File: src/rtl/branch_resolve_ctrl_pkg.sv
// Shared opcode/rt encodings, FSM state type and branch-decode helpers for the
// decode-stage branch resolution controller.
package branch_pkg;

    localparam logic [5:0] OP_REGIMM = 6'b000001;
    localparam logic [5:0] OP_BEQ    = 6'b000100;
    localparam logic [5:0] OP_BNE    = 6'b000101;
    localparam logic [5:0] OP_BLEZ   = 6'b000110;
    localparam logic [5:0] OP_BGTZ   = 6'b000111;

    localparam logic [4:0] RT_BLTZ   = 5'b00000;
    localparam logic [4:0] RT_BGEZ   = 5'b00001;
    localparam logic [4:0] RT_BLTZAL = 5'b10000;
    localparam logic [4:0] RT_BGEZAL = 5'b10001;

    typedef enum logic [1:0] {
        IDLE = 2'd0,
        WAIT = 2'd1,
        SLOT = 2'd2
    } br_state_t;

    function automatic logic is_branch_f(input logic [5:0] op, input logic [4:0] rt);
        logic hit;
        hit = 1'b0;
        case (op)
            OP_BEQ, OP_BNE, OP_BLEZ, OP_BGTZ: hit = 1'b1;
            OP_REGIMM: hit = (rt == RT_BLTZ) || (rt == RT_BGEZ) ||
                             (rt == RT_BLTZAL) || (rt == RT_BGEZAL);
            default: hit = 1'b0;
        endcase
        return hit;
    endfunction

    // Only BEQ/BNE compare two registers; the rest test rs against zero.
    function automatic logic need_rt_f(input logic [5:0] op);
        return (op == OP_BEQ) || (op == OP_BNE);
    endfunction

    function automatic logic is_link_f(input logic [5:0] op, input logic [4:0] rt);
        return (op == OP_REGIMM) && ((rt == RT_BLTZAL) || (rt == RT_BGEZAL));
    endfunction

endpackage

File: src/rtl/branch_resolve_ctrl_stats.sv
// Bank of saturating event counters; used by branch_resolve_ctrl only when
// BRANCH_STATS_EN is defined.
module branch_stats_counters #(
    parameter int W = 16,
    parameter int N = 3
) (
    input  logic                clk,
    input  logic                reset,
    input  logic [N-1:0]        i_inc,
    output logic [N-1:0][W-1:0] o_cnt
);

    genvar gi;
    generate
        for (gi = 0; gi < N; gi++) begin : g_cnt
            logic [W-1:0] r_cnt;

            // Counters stick at all-ones rather than wrapping.
            always_ff @(posedge clk) begin
                if (reset) begin
                    r_cnt <= '0;
                end else if (i_inc[gi] && (r_cnt != {W{1'b1}})) begin
                    r_cnt <= r_cnt + W'(1);
                end
            end

            assign o_cnt[gi] = r_cnt;
        end
    endgenerate

endmodule

File: src/rtl/branch_resolve_ctrl.sv
// Decode-stage branch controller: stalls until operands are final, samples the
// shared comparator, writes the $31 link and redirects the PC after the delay
// slot. Optional statistics counters are enabled with BRANCH_STATS_EN.
module branch_resolve_ctrl
    import branch_pkg::*;
#(
    parameter int DATA_W  = 32,
    parameter int STATS_W = 16
) (
    input  logic              clk,
    input  logic              reset,
    input  logic              id_valid,
    input  logic [5:0]        id_op,
    input  logic [4:0]        id_rt,
    input  logic [15:0]       id_imm,
    input  logic [DATA_W-1:0] id_pc,
    input  logic [DATA_W-1:0] rs_val,
    input  logic [DATA_W-1:0] rt_val,
    input  logic              rs_ready,
    input  logic              rt_ready,
    input  logic              stall_ext,
    output logic [5:0]        cmp_op,
    output logic [4:0]        cmp_rt,
    output logic [DATA_W-1:0] cmp_a,
    output logic [DATA_W-1:0] cmp_b,
    input  logic              cmp_c,
    output logic              id_stall,
    output logic              redirect_valid,
    output logic [DATA_W-1:0] redirect_pc,
    output logic              link_we,
    output logic [DATA_W-1:0] link_data
`ifdef BRANCH_STATS_EN
    ,
    output logic [STATS_W-1:0] stat_branches,
    output logic [STATS_W-1:0] stat_taken,
    output logic [STATS_W-1:0] stat_stall_cycles
`endif
);

    br_state_t         r_state;
    logic              r_taken;
    logic [DATA_W-1:0] r_target;
    logic              r_redirect_valid;
    logic [DATA_W-1:0] r_redirect_pc;
    logic              r_link_we;
    logic [DATA_W-1:0] r_link_data;

    logic              w_is_branch;
    logic              w_ready;
    logic              w_resolve;
    logic              w_slot_accept;
    logic              w_stall;
    logic [DATA_W-1:0] w_offset;
    logic [DATA_W-1:0] w_target;

    assign w_is_branch = is_branch_f(id_op, id_rt);
    assign w_ready     = rs_ready && (rt_ready || !need_rt_f(id_op));
    assign w_offset    = {{(DATA_W-16){id_imm[15]}}, id_imm} << 2;
    assign w_target    = id_pc + DATA_W'(4) + w_offset;

    // In WAIT the ID register is frozen, so the branch is not re-decoded.
    always_comb begin
        w_resolve     = 1'b0;
        w_slot_accept = 1'b0;
        w_stall       = 1'b0;
        case (r_state)
            IDLE: begin
                w_resolve = id_valid && w_is_branch && w_ready && !stall_ext;
                w_stall   = id_valid && w_is_branch && !w_ready;
            end
            WAIT: begin
                w_resolve = w_ready && !stall_ext;
                w_stall   = !w_ready;
            end
            SLOT: begin
                w_slot_accept = id_valid && !stall_ext;
            end
            default: begin
                w_resolve     = 1'b0;
                w_slot_accept = 1'b0;
                w_stall       = 1'b0;
            end
        endcase
    end

    always_ff @(posedge clk) begin
        if (reset) begin
            r_state          <= IDLE;
            r_taken          <= 1'b0;
            r_target         <= '0;
            r_redirect_valid <= 1'b0;
            r_redirect_pc    <= '0;
            r_link_we        <= 1'b0;
            r_link_data      <= '0;
        end else begin
            r_redirect_valid <= 1'b0;
            r_link_we        <= 1'b0;
            case (r_state)
                IDLE: begin
                    if (w_resolve) begin
                        r_state <= SLOT;
                    end else if (id_valid && w_is_branch) begin
                        r_state <= WAIT;
                    end
                end
                WAIT: begin
                    if (w_resolve) begin
                        r_state <= SLOT;
                    end
                end
                SLOT: begin
                    // The delay-slot instruction is never decoded as a branch.
                    if (w_slot_accept) begin
                        r_redirect_valid <= r_taken;
                        r_redirect_pc    <= r_target;
                        r_state          <= IDLE;
                    end
                end
                default: r_state <= IDLE;
            endcase

            if (w_resolve) begin
                r_taken  <= cmp_c;
                r_target <= w_target;
                if (is_link_f(id_op, id_rt)) begin
                    r_link_we   <= 1'b1;
                    r_link_data <= id_pc + DATA_W'(8);
                end
            end
        end
    end

    assign cmp_op         = id_valid ? id_op  : '0;
    assign cmp_rt         = id_valid ? id_rt  : '0;
    assign cmp_a          = id_valid ? rs_val : '0;
    assign cmp_b          = id_valid ? rt_val : '0;
    assign id_stall       = w_stall;
    assign redirect_valid = r_redirect_valid;
    assign redirect_pc    = r_redirect_pc;
    assign link_we        = r_link_we;
    assign link_data      = r_link_data;

`ifdef BRANCH_STATS_EN
    logic [2:0]              w_stat_inc;
    logic [2:0][STATS_W-1:0] w_stat_cnt;

    assign w_stat_inc = {w_stall, w_resolve && cmp_c, w_resolve};

    branch_stats_counters #(
        .W (STATS_W),
        .N (3)
    ) u_stats (
        .clk   (clk),
        .reset (reset),
        .i_inc (w_stat_inc),
        .o_cnt (w_stat_cnt)
    );

    assign stat_branches     = w_stat_cnt[0];
    assign stat_taken        = w_stat_cnt[1];
    assign stat_stall_cycles = w_stat_cnt[2];
`endif

endmodule

File: config.mk
export PLATFORM = asap7
export DESIGN_NAME = branch_resolve_ctrl
export DESIGN_NICKNAME = d
export VERILOG_FILES = /design/src/rtl/branch_resolve_ctrl_pkg.sv /design/src/rtl/branch_resolve_ctrl_stats.sv /design/src/rtl/branch_resolve_ctrl.sv
export SDC_FILE = /design/constraint.sdc
export NUM_CORES = 1
export LEC_CHECK = 0
export ABC_AREA = 0
export ABC_CLOCK_PERIOD_IN_PS = 285
export BUFFER_PORTS_ARGS = -buffer_cell BUFx2_ASAP7_75t_R
export CORE_ASPECT_RATIO = 0.9
export CORE_MARGIN = 1.5
export CORE_UTILIZATION = 40
export CORNER = BC
export DETAILED_ROUTE_END_ITERATION = 8
export PLACE_DENSITY = 0.76
export SKIP_CTS_REPAIR_TIMING = 1
export SLEW_MARGIN = 0
export SYNTH_ARGS = -nofsm -noshare
export SYNTH_HDL_FRONTEND = slang
export SYNTH_SLANG_ARGS = --single-unit
File: constraint.sdc
# times in ps, capacitances in fF
create_clock -name clk -period 285 [get_ports clk]
set_input_delay 14.25 -clock clk [delete_from_list [all_inputs] [get_ports clk]]
set_output_delay 14.25 -clock clk [all_outputs]
set_load 1 [all_outputs]
### Word-level counts from Yosys, hierarchy flattened

Index checks and enable logic that the tools add are counted.

| cells by class | value |
|---|---|
| bitwise operators | 3 |
| divide/modulo/power cells | 0 |
| add/sub/neg operators | 3 |
| equal/unequal tests | 13 |
| multiply operators | 0 |
| multiplexer cells | 14 |
| shifts and indexed selects | 0 |
| magnitude comparators | 0 |
| reduce and logical (&&, ||, !) cells | 25 |

Operators by type and width:

| kind | count |
|---|---|
| 32-bit 2-to-1 mux | 2 |
| 32-bit by 3-bit adder with 32-bit output, second input constant | 1 |
| 32-bit adder | 1 |
| 32-bit by 4-bit adder with 32-bit output, second input constant | 1 |
| 6-bit by 3-bit equality test with 1-bit output, second input constant | 4 |
| 5-bit equality test, second input constant | 2 |
| 1-bit logical AND | 8 |
| 2-bit 2-to-1 mux | 4 |
| 6-bit by 1-bit equality test with 1-bit output, second input constant | 1 |
| 1-bit logical OR | 6 |
| 6-bit 2-to-1 mux | 1 |
| 1-bit case mux with 2 select lines | 3 |
| 2-bit case mux with 3 select lines | 1 |
| 5-bit by 1-bit equality test with 1-bit output, second input constant | 1 |
| 5-bit zero test | 1 |
| 5-bit 2-to-1 mux | 1 |
| 2-bit inequality test, second input constant | 2 |
| 2-bit AND reduction | 2 |
| 4-bit OR reduction | 1 |
| 1-bit zero test | 3 |
| 3-bit inequality test, second input constant | 1 |
| 1-bit NOT | 3 |
| 3-bit AND reduction | 1 |
| 3-bit OR reduction | 1 |
| 5 further kinds | 6 |

| word-level totals | value |
|---|---|
| ROM bits | 0 |
| bits in registers | 101 |
| memories | 0 |
| memory bits (writable) | 0 |
| bits in latches | 0 |
| input bits | 130 |
| word-level logic and storage cells | 65 |
| output and inout port bits | 142 |

### Longest topological paths before layout

Gate-level depths: netlist of run 1.

| logic depth | value |
|---|---|
| word-level depth | 11 |
| depth in mapped cells | 11 |

### Worst setup path before layout of run 1

OpenSTA, ideal clock, no wires.

| timing | value |
|---|---|
| kind | input-to-reg |
| start point | in id_imm[13] |
| end point | reg r_target[23] |
| arrival | 249.3 ps |
| stages | 10 |
| buffers on the path | 0 |
| required time | 270.0 ps |
| setup slack | 20.6 ps |
| cell sequence | AND2x2 FAx1 INVx1 AO32x1 OA211x2 AOI221x1 OA31x2 AO31x2 AND4x1 OR3x1 |

| between the ends | value |
|---|---|
| cells in the longest elaborated chain, start to end | 1 |

RTL lines:

| element | line | RTL |
|---|---|---|
| start, declared | branch_resolve_ctrl.sv:15 | `input logic [15:0] id_imm,` |
| 32-bit adder | branch_resolve_ctrl.sv:59 | `assign w_target = id_pc + DATA_W'(4) + w_offset;` |
| end signal, assigned | branch_resolve_ctrl.sv:124 | `r_target <= w_target;` |
| end, declared | branch_resolve_ctrl.sv:42 | `logic [DATA_W-1:0] r_target;` |

Every way passes these cells.
A chain may end at the register's enable or synchronous reset.

### Worst setup path in the final report of run 1

| timing | value |
|---|---|
| start point | in id_pc[3] |
| end point | reg r_link_data[31], in the netlist link_data[31] |

| between the ends | value |
|---|---|
| cells in the longest elaborated chain, start to end | 1 |

RTL lines:

| element | line | RTL |
|---|---|---|
| start, declared | branch_resolve_ctrl.sv:16 | `input logic [DATA_W-1:0] id_pc,` |
| 32-bit by 4-bit adder with 32-bit output | branch_resolve_ctrl.sv:127 | `r_link_data <= id_pc + DATA_W'(8);` |
| end signal, assigned | branch_resolve_ctrl.sv:127 |  |
| end, declared | branch_resolve_ctrl.sv:46 | `logic [DATA_W-1:0] r_link_data;` |

Every way passes these cells.

==> summary by stage, run 1 <==
Critical path
The critical path goes through BUFx2, BUFx2, AND5x2, AND3x1, AND5x2, AND5x2, AND3x4, AND4x1, XOR2x1, OA211x2. The worst setup path is launched from a primary input. STA classifies the critical path endpoint as a flip-flop. The slowest stage of the critical path is the AND5x2_ASAP7_75t_R cell.

The cell family contributing the most delay on the critical path is simple AND/OR/NAND/NOR gates. The signal arrival time at the worst endpoint is ~270 ps. For the worst setup path, the data required time is ~330 ps. The number of cells on the worst reg-to-reg path is 4. The number of buffer and inverter instances along the worst setup path is 2. The type of the worst setup path is primary input to flip-flop. The critical-path maximum fanout is 8.

The largest single stage delay on the critical path is roughly 38 ps. The cell depth of the worst setup path is 10. Among the stages of the critical path, the cell type that occurs most often is AND5x2_ASAP7_75t_R.

Synth
The synthesized instance count is around 960. The commonest cells after synthesis are 137 x INVx1_ASAP7_75t_R, 120 x AND2x2_ASAP7_75t_R, 105 x NAND2x1_ASAP7_75t_R, 101 x DFFHQNx1_ASAP7_75t_R, 82 x OA211x2_ASAP7_75t_R. The share of synthesized area in the top cell type comes to 0.261. The average instance in the mapped netlist occupies about 0.12 um^2. Sorting the synthesized cells by area gives the leading types as DFFHQNx1_ASAP7_75t_R 26%, AND2x2_ASAP7_75t_R 9.3%, XNOR2x2_ASAP7_75t_R 8.7%. The synthesized design contains 101 register bits. The sequential cell area fraction in the yosys report is 0.261. The synthesized netlist net count is between 1000 and 1500. Of all cell types, the one taking the most synthesized area is DFFHQNx1_ASAP7_75t_R. The number of different library cells used by synthesis comes to 41. The number of warning messages in the yosys log is 1. Among all flip-flop cells after synthesis, the most frequent one is DFFHQNx1_ASAP7_75t_R. Counting flops with an async set or reset pin after synthesis yields a share of 0. By instance count, the leading cell after synthesis is INVx1_ASAP7_75t_R. In this run the cell area of the synthesized design comes to between 100 and 150 um^2.

CTS
The root buffer selected by CTS is BUFx4_ASAP7_75t_R. The clock tree from TritonCTS is done. The maximum root-to-sink buffer count is 2. After clock tree synthesis, the clock-pin slew on the worst setup and hold paths is 22 ps. The clock net sink count is about 100. The total CTS buffers is 9. Clock latency on the worst-skew pair, taken at its later pin, is about 50 ps.

The H-tree depth is 3.

Timing
Setup violations remaining at the end of the flow were counted as 0. The final max-slew violation count is 0. Based on the critical path, the design can be clocked at up to 4490 MHz. Between clock sinks in the finished design, the worst skew comes to ~3.5 ps. The clock period could shrink to roughly 220 ps. The relative slew slack is 0.514. The hold violation total from the final report is 0. Dividing the final minimum period by the clock period gives 0.781.

Setup repair after global routing left no endpoint under its margin. For the pin with the worst max-slew slack, the measured transition is 156 ps. For the final routed database, the setup TNS stands at 0 ps.

Die
The total area inside the core boundary comes to about 280 um^2. The die extent in y is between 15 and 20 um. The horizontal extent of the die is roughly 21 um. The initial utilization of the core area, before any placement, comes to 0.408. The number of core rows is just under 60.

between 200 and 300 I/O pins were placed. The die covers around 400 um^2.

Global route
The number of global-route vias before repair came to about 8300. The aggregate global-route resource usage is 0.0866. The first global-routing pass estimated about 4500 um of wire. The pin count of the biggest net entering global routing is 76.

After global routing the overflow that remains totals 0.

Layout
The filler cell count in the final layout is between 1000 and 1500. Relative to the synthesized area, the layout overhead comes to 21.3%. At the end of the flow the core is filled with cells to 0.495. The final cell count without fillers is 1337. Of the cells placed in the final design, the portion with a size suffix greater than 1 is 0.553.

0 antenna diodes ended up in the layout. The net count of the finished layout is 1348.

Run
The tool flagged a number of max-cap violations equal to 0.

Min path
The worst min-delay path category is primary input to flip-flop. Along the worst hold path, the cell count comes to 3.

Drt
After detailed routing, the total wire length is around 2900 um. After detailed routing, the number of remaining DRC violations is 0. The remaining antenna violation count is 0. After detailed routing, the average wire length per cell comes to approximately 2.2 um. The number of violations reported at the end of detailed-routing iteration 0 is 170. The count of vias placed by the detailed router is about 9100. In this run the top signal layer used is M5. The number of iterations in the first detailed-routing pass is 4. Summed over all nets, wire length on M3 after detailed routing comes to around 1200 um. Summed over all nets, wire length on M4 after detailed routing comes to approximately 270 um. For this block, wires on M2 add up to around 1200 um. In the routed layout, each cell is associated on average with a via count of about 7.

Pwr
The post-layout total power is roughly 1300 uW. The power per cell area is ~9700 nW/um^2. The static leakage power is 0.0956 uW. The maximum ir drop on the vdd rail is about 0.0031 V.

Placement
Input and output buffers added on the ports amount to ~270. At the end of routability-driven placement, the weighted congestion stood at roughly 0.55. Summed over all nets, the half-perimeter wirelength after detailed placement is 2340 um. The placed cell count is ~1300.

Run status
The flow ran to the end, and the final reports show no timing, DRC or antenna violations.
-- tightest hold or removal path, cell delays in order --
cell and delay, ps:
BUFx2_ASAP7_75t_R 11, BUFx3_ASAP7_75t_R 24, AOI211x1_ASAP7_75t_R 11
-- stage by stage --
step | worst slack, ps | area, um^2 | hold slack (ps)
after floorplan | 20.6 | 113 | 25.3
after global placement | 19.6 | 133 | 35.5
after detailed placement | 16.2 | 133 | 35.3
after CTS | 75.2 | 135 | -20.4
after global routing | 58.7 | 137 | 0.448
final | 62.3 | 137 | 1.44
-- final timing paths --
check / end / slack, ps / start
worst max register to register: redirect_pc[11] / 73 / r_state[1]
worst min register to register: link_data[22] / 36 / link_data[22]
worst max-delay path: link_data[31] / 62 / id_pc[3]
worst min-delay path: r_target[10] / 1 / reset
-- power breakdown --
part / internal (uW) / switching, uW / total [uW]
registers: 542 / 5.21 / 547
logic: 235 / 197 / 433
clock network: 148 / 195 / 343
total: 925 / 397 / 1320
-- cell families (layout without fill, tap and decap cells) --
kind of cell    count (synthesis)  count (layout)  synth area share
buf+inv                       202             468            0.0975
compound gates                187             187             0.200
simple gates                  361             361             0.296
flops                         101             101             0.261
xor+xnor                       91              91             0.130
fa+ha+maj                      13              13            0.0164
-- cell usage in the layout, fill, tap and decap left out, types with 2 or more instances in the layout --
cell type / Yosys / final
BUFx2_ASAP7_75t_R: 60 / 296
INVx1_ASAP7_75t_R: 137 / 137
AND2x2_ASAP7_75t_R: 120 / 120
NAND2x1_ASAP7_75t_R: 105 / 105
DFFHQNx1_ASAP7_75t_R: 101 / 101
OA211x2_ASAP7_75t_R: 82 / 82
XNOR2x2_ASAP7_75t_R: 61 / 61
AO21x1_ASAP7_75t_R: 33 / 33
AND3x1_ASAP7_75t_R: 29 / 29
XOR2x2_ASAP7_75t_R: 28 / 28
OR3x1_ASAP7_75t_R: 25 / 25
NOR2x1_ASAP7_75t_R: 25 / 25
OR4x1_ASAP7_75t_R: 21 / 20
BUFx3_ASAP7_75t_R: 1 / 17
OA21x2_ASAP7_75t_R: 16 / 16
OR2x2_ASAP7_75t_R: 12 / 12
AOI21x1_ASAP7_75t_R: 11 / 11
MAJx2_ASAP7_75t_R: 11 / 11
AOI211x1_ASAP7_75t_R: 10 / 10
OAI21x1_ASAP7_75t_R: 9 / 9
BUFx4_ASAP7_75t_R: 0 / 9
AND4x1_ASAP7_75t_R: 8 / 8
OAI22x1_ASAP7_75t_R: 7 / 7
NOR3x1_ASAP7_75t_R: 5 / 5
AO31x2_ASAP7_75t_R: 4 / 4
AO32x1_ASAP7_75t_R: 4 / 4
BUFx6f_ASAP7_75t_R: 3 / 4
AND5x2_ASAP7_75t_R: 3 / 3
AND5x1_ASAP7_75t_R: 3 / 3
NAND3x1_ASAP7_75t_R: 2 / 2
XOR2x1_ASAP7_75t_R: 2 / 2
AO221x1_ASAP7_75t_R: 2 / 2
AOI22x1_ASAP7_75t_R: 2 / 2
AO211x2_ASAP7_75t_R: 2 / 2
OR5x1_ASAP7_75t_R: 2 / 2
OA31x2_ASAP7_75t_R: 2 / 2
FAx1_ASAP7_75t_R: 2 / 2
-- registers in the layout, indices dropped and copies added, names as in the netlist --
name	cells
link_data	32
link_we	1
r_state	2
r_taken	1
r_target	32
redirect_pc	32
redirect_valid	1
-- final cells by class --
cell class              count  area, um^2  share of cell area
well taps                 116        3.38              0.0247
multi-input cells         652        72.4               0.529
clock buffers              13        1.62              0.0118
flip-flops and latches    101        29.5               0.215
inverters                 137        5.99              0.0438
clock inverters             3       0.496             0.00362
repair buffers            315        23.5               0.172
-- routing by layer --
metal  global-route usage  up-vias
M6                      0        0
M3                  0.147      560
M5                 0.0386        0
M1                      -     3647
M4                 0.0310      207
M2                  0.213     4684
M7                      0        -
No activity file was read; power rests on OpenSTA's default activity.
==> inputs of run 2 (changes only) <==
Settings changed: ABC_AREA 0 to 1, ABC_CLOCK_PERIOD_IN_PS 285 to 230, PLACE_DENSITY 0.76 to 0.75.
Clock period 285 ps to 230 ps, I/O delays scaled along.
==> summary by stage, run 2 <==
Synth
By area the synthesized netlist is led by DFFHQNx1_ASAP7_75t_R 24%, AOI21x1_ASAP7_75t_R 9.6%, XOR2x2_ASAP7_75t_R 9.0%. Summed over all instances, the cell type with the most area after synthesis is DFFHQNx1_ASAP7_75t_R. The async set-or-reset flop fraction in the synthesized netlist is 0 (unchanged). The post-synthesis cell type count is 35 (-15%). The most repeated cell in the gate-level netlist after synthesis is INVx1_ASAP7_75t_R. The mean instance size in the synthesized netlist is 0.113 um^2 (-4.5%). The synthesized netlist net count is 1205 (+11%). The leading register cell type out of synthesis is DFFHQNx1_ASAP7_75t_R.

The total of flip-flops plus latches after synthesis is 101 (unchanged). The synthesized instance count is 1073 (+12%). The number of warning messages in the yosys log is 1 (unchanged). The cell area after synthesis is 121 um^2 (+7.3%).

The sequential cell area fraction in the yosys report was 0.243 (-0.0177). The commonest cells after synthesis are 203 x INVx1_ASAP7_75t_R, 115 x AND2x2_ASAP7_75t_R, 101 x DFFHQNx1_ASAP7_75t_R, 100 x AOI21x1_ASAP7_75t_R, 87 x NAND2x1_ASAP7_75t_R. The area share of the largest cell type after synthesis was 0.243 (-0.0177).

Drt
The count of vias placed by the detailed router was 9762 (+7.3%). The number of vias per cell is 6.34 (-6.8%). The remaining antenna violation count is 0 (unchanged). The final wirelength is 3030 um (+4.5%).

The number of violations reported at the end of detailed-routing iteration 0 is 98 (-42%). The wire length per cell after detailed routing was 1.97 um (-9.2%). The count of unresolved DRC violations after routing is 0 (unchanged). The number of iterations in the first detailed-routing pass was 4 (unchanged).

Pwr
The switching share of power is 0.334 (+0.0338). The static leakage power is 0.104 uW (+9.2%). The combinational share of power was 0.357 (+0.030). The maximum ir drop on the vdd rail is 0.00416 V (+34%). The switching component of the power is 607 uW (+53%). The internal power is 1210 uW (+31%). The proportion of power drawn by flip-flops and latches is 0.366 (-0.048).

The power per cell area was 11900 nW/um^2 (+24%). The part of the power in the clock network is 0.277 (+0.018).

Global route
M2 is the most crowded layer. The overflow left after global routing is 0 (unchanged). The fraction of M3 tracks used by global routing is 0.150 (+0.00355). The M2 track demand over resource in global routing is 0.208 (-0.00480). The first-pass GRT wire length is 4590 um (+2.8%).

The M4 track demand over resource in global routing is 0.0334 (+0.00233). The aggregate global-route resource usage came to 0.0845 (-0.00215). The number of global-route vias before repair is 8726 (+5.0%). The pin count of the biggest net entering global routing was 76 (unchanged).

Run
The max-cap violation count is 0 (unchanged).

Die
The core region area came to 297 um^2 (+7.2%). The total die area is 416 um^2 (+6.1%). The die extent in y came to 19.5 um (+3.0%). The number of core rows is 60 (+3.4%). The horizontal extent of the die is 21.3 um (+3.1%). The starting density of the core was 0.408 (about the same). The number of top-level pins is 272 (unchanged).

Layout
The cell area after layout is 152 um^2 (+11%). The area growth from synthesis to layout is 25.7%. The share of final-layout standard cells stronger than drive strength 1 is 0.498 (-0.0553).

The count of inserted antenna diode cells came to 0 (unchanged). The number of nets at the end of the flow is 1546 (+15%). The post-layout utilization of the core is 0.513 (+0.0181). The filler cell count in the final layout came to 1537 (+6.9%). In the layout the commonest cells are 323 x BUFx2_ASAP7_75t_R, 201 x INVx1_ASAP7_75t_R, 114 x AND2x2_ASAP7_75t_R, 101 x DFFHQNx1_ASAP7_75t_R, 100 x AOI21x1_ASAP7_75t_R. Leaving out fill and tap cells, the most frequent cell in the layout is BUFx2_ASAP7_75t_R.

Critical path
The number of buffer and inverter instances along the worst setup path was 4 (+2). The number of cells on the worst reg-to-reg path was 9 (+5). In this design, the largest share of critical-path delay is due to buffers and inverters.

The cell depth of the worst setup path is 9 (-1). The worst setup path endpoint is link_data[24]. The type of the worst setup path is flip-flop to flip-flop. Among the stages of the critical path, the cell type that occurs most often is NOR2x1_ASAP7_75t_R.

The worst register-to-register path begins at r_state[1]. The signal arrival time at the worst endpoint is 236 ps (-29 ps). The critical-path maximum fanout is 10 (+2). In this run the critical register-to-register path is captured at link_data[24]. The critical-path cell with the highest stage delay is DFFHQNx1_ASAP7_75t_R. The required time of the worst setup path is 275 ps (-53 ps).

The signal on the critical path passes through INVx1, NOR2x1, OAI21x1, NOR2x1, BUFx6f, INVx2, AO21x1, AOI21x1, BUFx2. The setup slack of the most critical reg-to-reg path is 38 ps (-35 ps). The kind of start point of the critical path is a flip-flop.

In this run the worst setup path begins at r_state[1]. The worst setup path is captured at a flip-flop. The maximum cell stage delay along the critical path was 43 ps (+5 ps).

CTS
The total CTS buffers is 9 (unchanged). The clock tree from TritonCTS is done. The insertion delay of the later-clocked pin in the worst-skew pair is 52 ps (+2 ps).

The tree is rooted in a BUFx4_ASAP7_75t_R. The H-tree depth is 3 (unchanged). The maximum root-to-sink buffer count was 2 (unchanged).

The clock net sink count is 101 (unchanged). The clock edge transition at the registers on the reported setup and hold paths is 26 ps (+5 ps).

Timing
The relative slew slack is 0.625 (+0.111). The final worst clock skew is 3.66 ps (+0.165 ps). The number of setup violations in the final report is 0 (unchanged). The portion of the clock cycle consumed by the worst path in the final layout is 0.833. The final max-slew violation count came to 0 (unchanged). The fmax is approximately 5200 MHz. The hold violation total from the final report is 0 (unchanged). The slew at the pin closest to its max-slew limit was 120 ps (-35.6 ps). Setup repair after global routing left no endpoint under its margin. The time the final worst path needs with I/O delays and setup is between 150 and 200 ps.

Placement
The routability congestion estimate is 0.538 (-2.7%). The post-place instance area is 146 um^2 (+9.6%). The number of input and output port buffers inserted was 271 (unchanged). The placed wire-length estimate after detailed placement was 2570 um (+9.9%).

Min path
The tightest min-delay check is of the primary input to flip-flop type.

Run status
The run finished with clean final reports.
-- run 2: changes by cell type after synthesis, moves of 21 or more --
cell                 before  now
AND3x1_ASAP7_75t_R       29    8
BUFx2_ASAP7_75t_R        60   32
NOR2x1_ASAP7_75t_R       25   65
XOR2x2_ASAP7_75t_R       28   68
OA21x2_ASAP7_75t_R       16   83
XNOR2x2_ASAP7_75t_R      61    9
AOI21x1_ASAP7_75t_R      11  100
OA211x2_ASAP7_75t_R      82    2
OAI21x1_ASAP7_75t_R       9   47
INVx1_ASAP7_75t_R       137  203
OR3x1_ASAP7_75t_R        25    1
-- run 2: cell families after synthesis --
family	after synthesis	synth area share
AND/OR/NAND/NOR	330	0.263
flip-flops	101	0.243
AO/OA/AOI/OAI	302	0.271
XOR/XNOR	84	0.112
adder cells (fa/ha/maj)	2	0.00337
buffers and inverters	254	0.107
-- run 2: worst min path at each step --
| stage | start | to | slack, ps | cells after the start |
|---|---|---|---|---|
| floorplan | id_pc[31] | link_data[31] | 12 | 2 |
| global placement | id_pc[31] | link_data[31] | 26 | 3 |
| detailed placement | id_pc[31] | link_data[31] | 27 | 3 |
| CTS | id_pc[31] | link_data[31] | -32 | 3 |
| global route | id_pc[25] | link_data[25] | -0.1 | 5 |
| finish | id_pc[30] | r_target[30] | 0.2 | 5 |
-- run 2: area by class of cell --
type | count | area (um^2) | share of cell area
Clock buffer | 12 | 1.87 | 0.0123
Sequential cell | 101 | 29.5 | 0.194
Clock inverter | 4 | 0.714 | 0.00469
Tap cell | 120 | 3.50 | 0.0230
Multi-Input combinational cell | 718 | 78.9 | 0.519
Timing Repair Buffer | 373 | 28.3 | 0.186
Inverter | 211 | 9.39 | 0.0617
-- run 2: worst register-to-register path, stage delays in order (launching register included) --
cell and delay (ps):
DFFHQNx1_ASAP7_75t_R 43, INVx1_ASAP7_75t_R 13, NOR2x1_ASAP7_75t_R 12, OAI21x1_ASAP7_75t_R 13, NOR2x1_ASAP7_75t_R 15, BUFx6f_ASAP7_75t_R 17, INVx2_ASAP7_75t_R 26, AO21x1_ASAP7_75t_R 23
AOI21x1_ASAP7_75t_R 9, BUFx2_ASAP7_75t_R 13
-- run 2: per-layer routing --
metal  vias up  part of all wire  wire, um
M7           -                 0         0
M6           0                 0         0
M2        5085              0.40      1210
M5           0             0.044       132
M3         561              0.42      1290
M4         112              0.13       399
M1        4004                 -         -
-- run 2: power by group through the flow --
stage | clock [uW] | sequential (uW) | combinational, uW
6_report | 502 | 665 | 649
5_1_grt | 522 | 665 | 678
4_1_cts | 506 | 664 | 633
3_5_place_dp | 0 | 692 | 631
3_3_place_gp | 0 | 692 | 628
2_1_floorplan | 0 | 692 | 485
-- run 2: through the flow --
stage	hold slack (ps)	setup TNS, ps	total power [uW]	instances	setup WS [ps]
5_1_grt	-0.126	0	1860	1539	32.2
3_5_place_dp	26.7	0	1320	1472	2.97
4_1_cts	-32.2	0	1800	1488	48.3
2_1_floorplan	11.7	-246	1180	1073	-29.1
6_report	0.184	0	1820	1539	38.5
3_3_place_gp	26.2	0	1320	1472	5.54
==> inputs of run 3 (changes only) <==
Settings changed: ABC_AREA 1 to 0, ABC_CLOCK_PERIOD_IN_PS 230 to 185, PLACE_DENSITY 0.75 to 0.76.
Clock period 230 ps to 185 ps, I/O delays scaled along.
==> summary by stage, run 3 (synthesis gave the netlist of run 1 again) <==
Timing
The number of setup violations in the final report was 2 (+2). The accumulated negative setup slack came to -8.94 ps (-8.94 ps). The relative slew slack is 0.626 (+0.00117). The final max-slew violation count came to 0 (unchanged). The worst hold slack is 0.365 ps (+0.181 ps). The slew at the pin closest to its max-slew limit came to 120 ps (-0.375 ps). The minimum setup slack in the final design is -4.75 ps (-43.2 ps).

Setup repair after global routing could not meet its margin everywhere. The final worst clock skew was 3.76 ps (+0.101 ps). The fmax is 5270 MHz. The portion of the clock cycle consumed by the worst path in the final layout is 1.03.

Counting I/O delays and the setup requirement, the final critical path takes roughly 190 ps. The hold violation total from the final report is 0 (unchanged).

Layout
The most common cell after layout, fill and taps aside is BUFx2_ASAP7_75t_R. The share of final-layout standard cells stronger than drive strength 1 is 0.626 (+0.128). The area growth from synthesis to layout is 37.8%.

The post-layout utilization of the core is 0.563 (+0.0496). The cell area after layout is 156 um^2 (+2.3%). The count of inserted antenna diode cells came to 0 (unchanged). The number of nets at the end of the flow is 1529 (-1.1%). In the layout the commonest cells are 300 x BUFx2_ASAP7_75t_R, 167 x BUFx3_ASAP7_75t_R, 133 x INVx1_ASAP7_75t_R, 116 x AND2x2_ASAP7_75t_R, 101 x DFFHQNx1_ASAP7_75t_R.

Critical path
The number of cells on the worst reg-to-reg path was 7 (-2). The signal arrival time at the worst endpoint is 233 ps (-3 ps). The worst setup path endpoint is r_target[23]. The required time of the worst setup path came to 228 ps (-46 ps). STA classifies the critical path endpoint as a flip-flop.

The startpoint identified for the worst register-to-register timing path is r_state[0]. The endpoint of the lowest-slack register-to-register path is link_data[14]. The worst setup path is of the primary input to flip-flop kind. The kind of start point of the critical path is a primary input.

The setup slack of the most critical reg-to-reg path is 0.3 ps (-38 ps). The critical-path maximum fanout is 4 (-6). The launching instance or port of the critical path is id_pc[15].

Die
The core region area was 277 um^2 (-6.8%). The starting density of the core is 0.408 (about the same). The number of core rows is 58 (-3.3%). The die extent in y is 18.9 um (-2.9%). The number of top-level pins is 272 (unchanged).

The horizontal extent of the die is 20.7 um (-3.0%). The total die area is 392 um^2 (-5.8%).

Drt
The wire length per cell after detailed routing is 2.03 um (+3.3%). The count of unresolved DRC violations after routing is 0 (unchanged). The remaining antenna violation count is 0 (unchanged).

The number of vias per cell is 6.50 (+2.4%). The count of vias placed by the detailed router is 9864 (+1.0%). The number of violations reported at the end of detailed-routing iteration 0 is 190 (+94%). The final wirelength was 3090 um (+1.9%). The number of iterations in the first detailed-routing pass is 4 (unchanged).

Run status
The final reports fail on setup timing. The run finished, with violations left.

Placement
The number of input and output port buffers inserted came to 271 (unchanged). The placed wire-length estimate after detailed placement is 2540 um (-1.3%). The routability congestion estimate is 0.586 (+8.8%). The post-place instance area is 149 um^2 (+2.1%).

CTS
The root buffer selected by CTS is BUFx4_ASAP7_75t_R. The clock tree from TritonCTS is done. The maximum root-to-sink buffer count is 2 (unchanged). The clock net sink count was 101 (unchanged). The H-tree depth is 3 (unchanged). The insertion delay of the later-clocked pin in the worst-skew pair is 51 ps (-2 ps). The clock edge transition at the registers on the reported setup and hold paths came to 23 ps (-4 ps). The total CTS buffers came to 9 (unchanged).

Global route
The number of global-route vias before repair is 8822 (+1.1%). The aggregate global-route resource usage is 0.0916 (+0.00716). The overflow left after global routing is 0 (unchanged). The layer with the highest usage is M2. The first-pass GRT wire length is 4720 um (+3.0%).

The M4 track demand over resource in global routing is 0.0308 (-0.00252). The M2 track demand over resource in global routing is 0.219 (+0.0114). The fraction of M3 tracks used by global routing is 0.161 (+0.0104). The pin count of the biggest net entering global routing is 83 (+9.2%).

Min path
The worst min-delay path category is primary input to flip-flop.

Pwr
The post-layout total power was 2230 uW (+23%). The static leakage power is 0.114 uW (+9.5%). The power per cell area is 14300 nW/um^2 (+20%). The maximum ir drop on the vdd rail was 0.00832 V (+100%).

Run
The max-cap violation count was 0 (unchanged).
run 3: changes by cell type in the layout (fill, tap and decap cells not counted), sizes merged, moves of 49 or more:
cell	previous run	this run
BUF	385	507
AOI21	100	11
OA211	2	82
INV	214	141
OA21	83	16
NOR2	75	25
XNOR2	12	61
run 3: final cells by class:
| type | instances | area [um^2] |
|---|---|---|
| Timing Repair Buffer | 496 | 40.7 |
| Tap cell | 116 | 3.38 |
| Inverter | 137 | 6.07 |
| Sequential cell | 101 | 29.5 |
| Clock inverter | 5 | 0.773 |
| Clock buffer | 11 | 1.59 |
| Multi-Input combinational cell | 652 | 73.6 |
| Fill cell | 1461 | 121 |
run 3: per-layer routing:
metal / wire length (um) / up-vias / share of wire
M6: 0 / 0 / 0
M7: 0 / - / 0
M3: 1310 / 644 / 0.42
M2: 1220 / 4983 / 0.39
M1: - / 4010 / -
M5: 256 / 0 / 0.083
M4: 302 / 227 / 0.098
run 3: worst min-delay path by stage:
stage | slack [ps] | end | cells after the start | startpoint
2_1_floorplan | 20 | link_data[0] | 1 | id_pc[0]
3_3_place_gp | 32 | r_taken | 2 | cmp_c
3_5_place_dp | 32 | r_taken | 2 | cmp_c
4_1_cts | -25 | r_taken | 2 | cmp_c
5_1_grt | 0.9 | r_target[2] | 5 | id_imm[0]
6_report | 0.4 | r_target[2] | 5 | id_imm[0]
run 3: stage by stage:
step | instances | setup slack [ps]
after CTS | 1472 | -5.92
final | 1518 | -4.75
after floorplan | 955 | -70.5
after detailed placement | 1456 | -66.0
after global routing | 1518 | -9.67
after global placement | 1456 | -62.2
run 3: power breakdown:
group          leakage (uW)  switching, uW  internal, uW  total, uW
combinational        0.0958            335           482        817
sequential           0.0167           7.66           835        842
clock               0.00183            322           252        573
total                 0.114            664          1570       2230
run 3: worst max-delay path: stages:
cell and delay [ps]:
BUFx6f_ASAP7_75t_R 9, AND2x4_ASAP7_75t_R 14, FAx1_ASAP7_75t_R 36, INVx1_ASAP7_75t_R 13, AO32x1_ASAP7_75t_R 26, OA211x2_ASAP7_75t_R 29
AOI221x1_ASAP7_75t_R 11, OA31x2_ASAP7_75t_R 28, AO31x2_ASAP7_75t_R 21, AND4x1_ASAP7_75t_R 23, OR3x1_ASAP7_75t_R 12
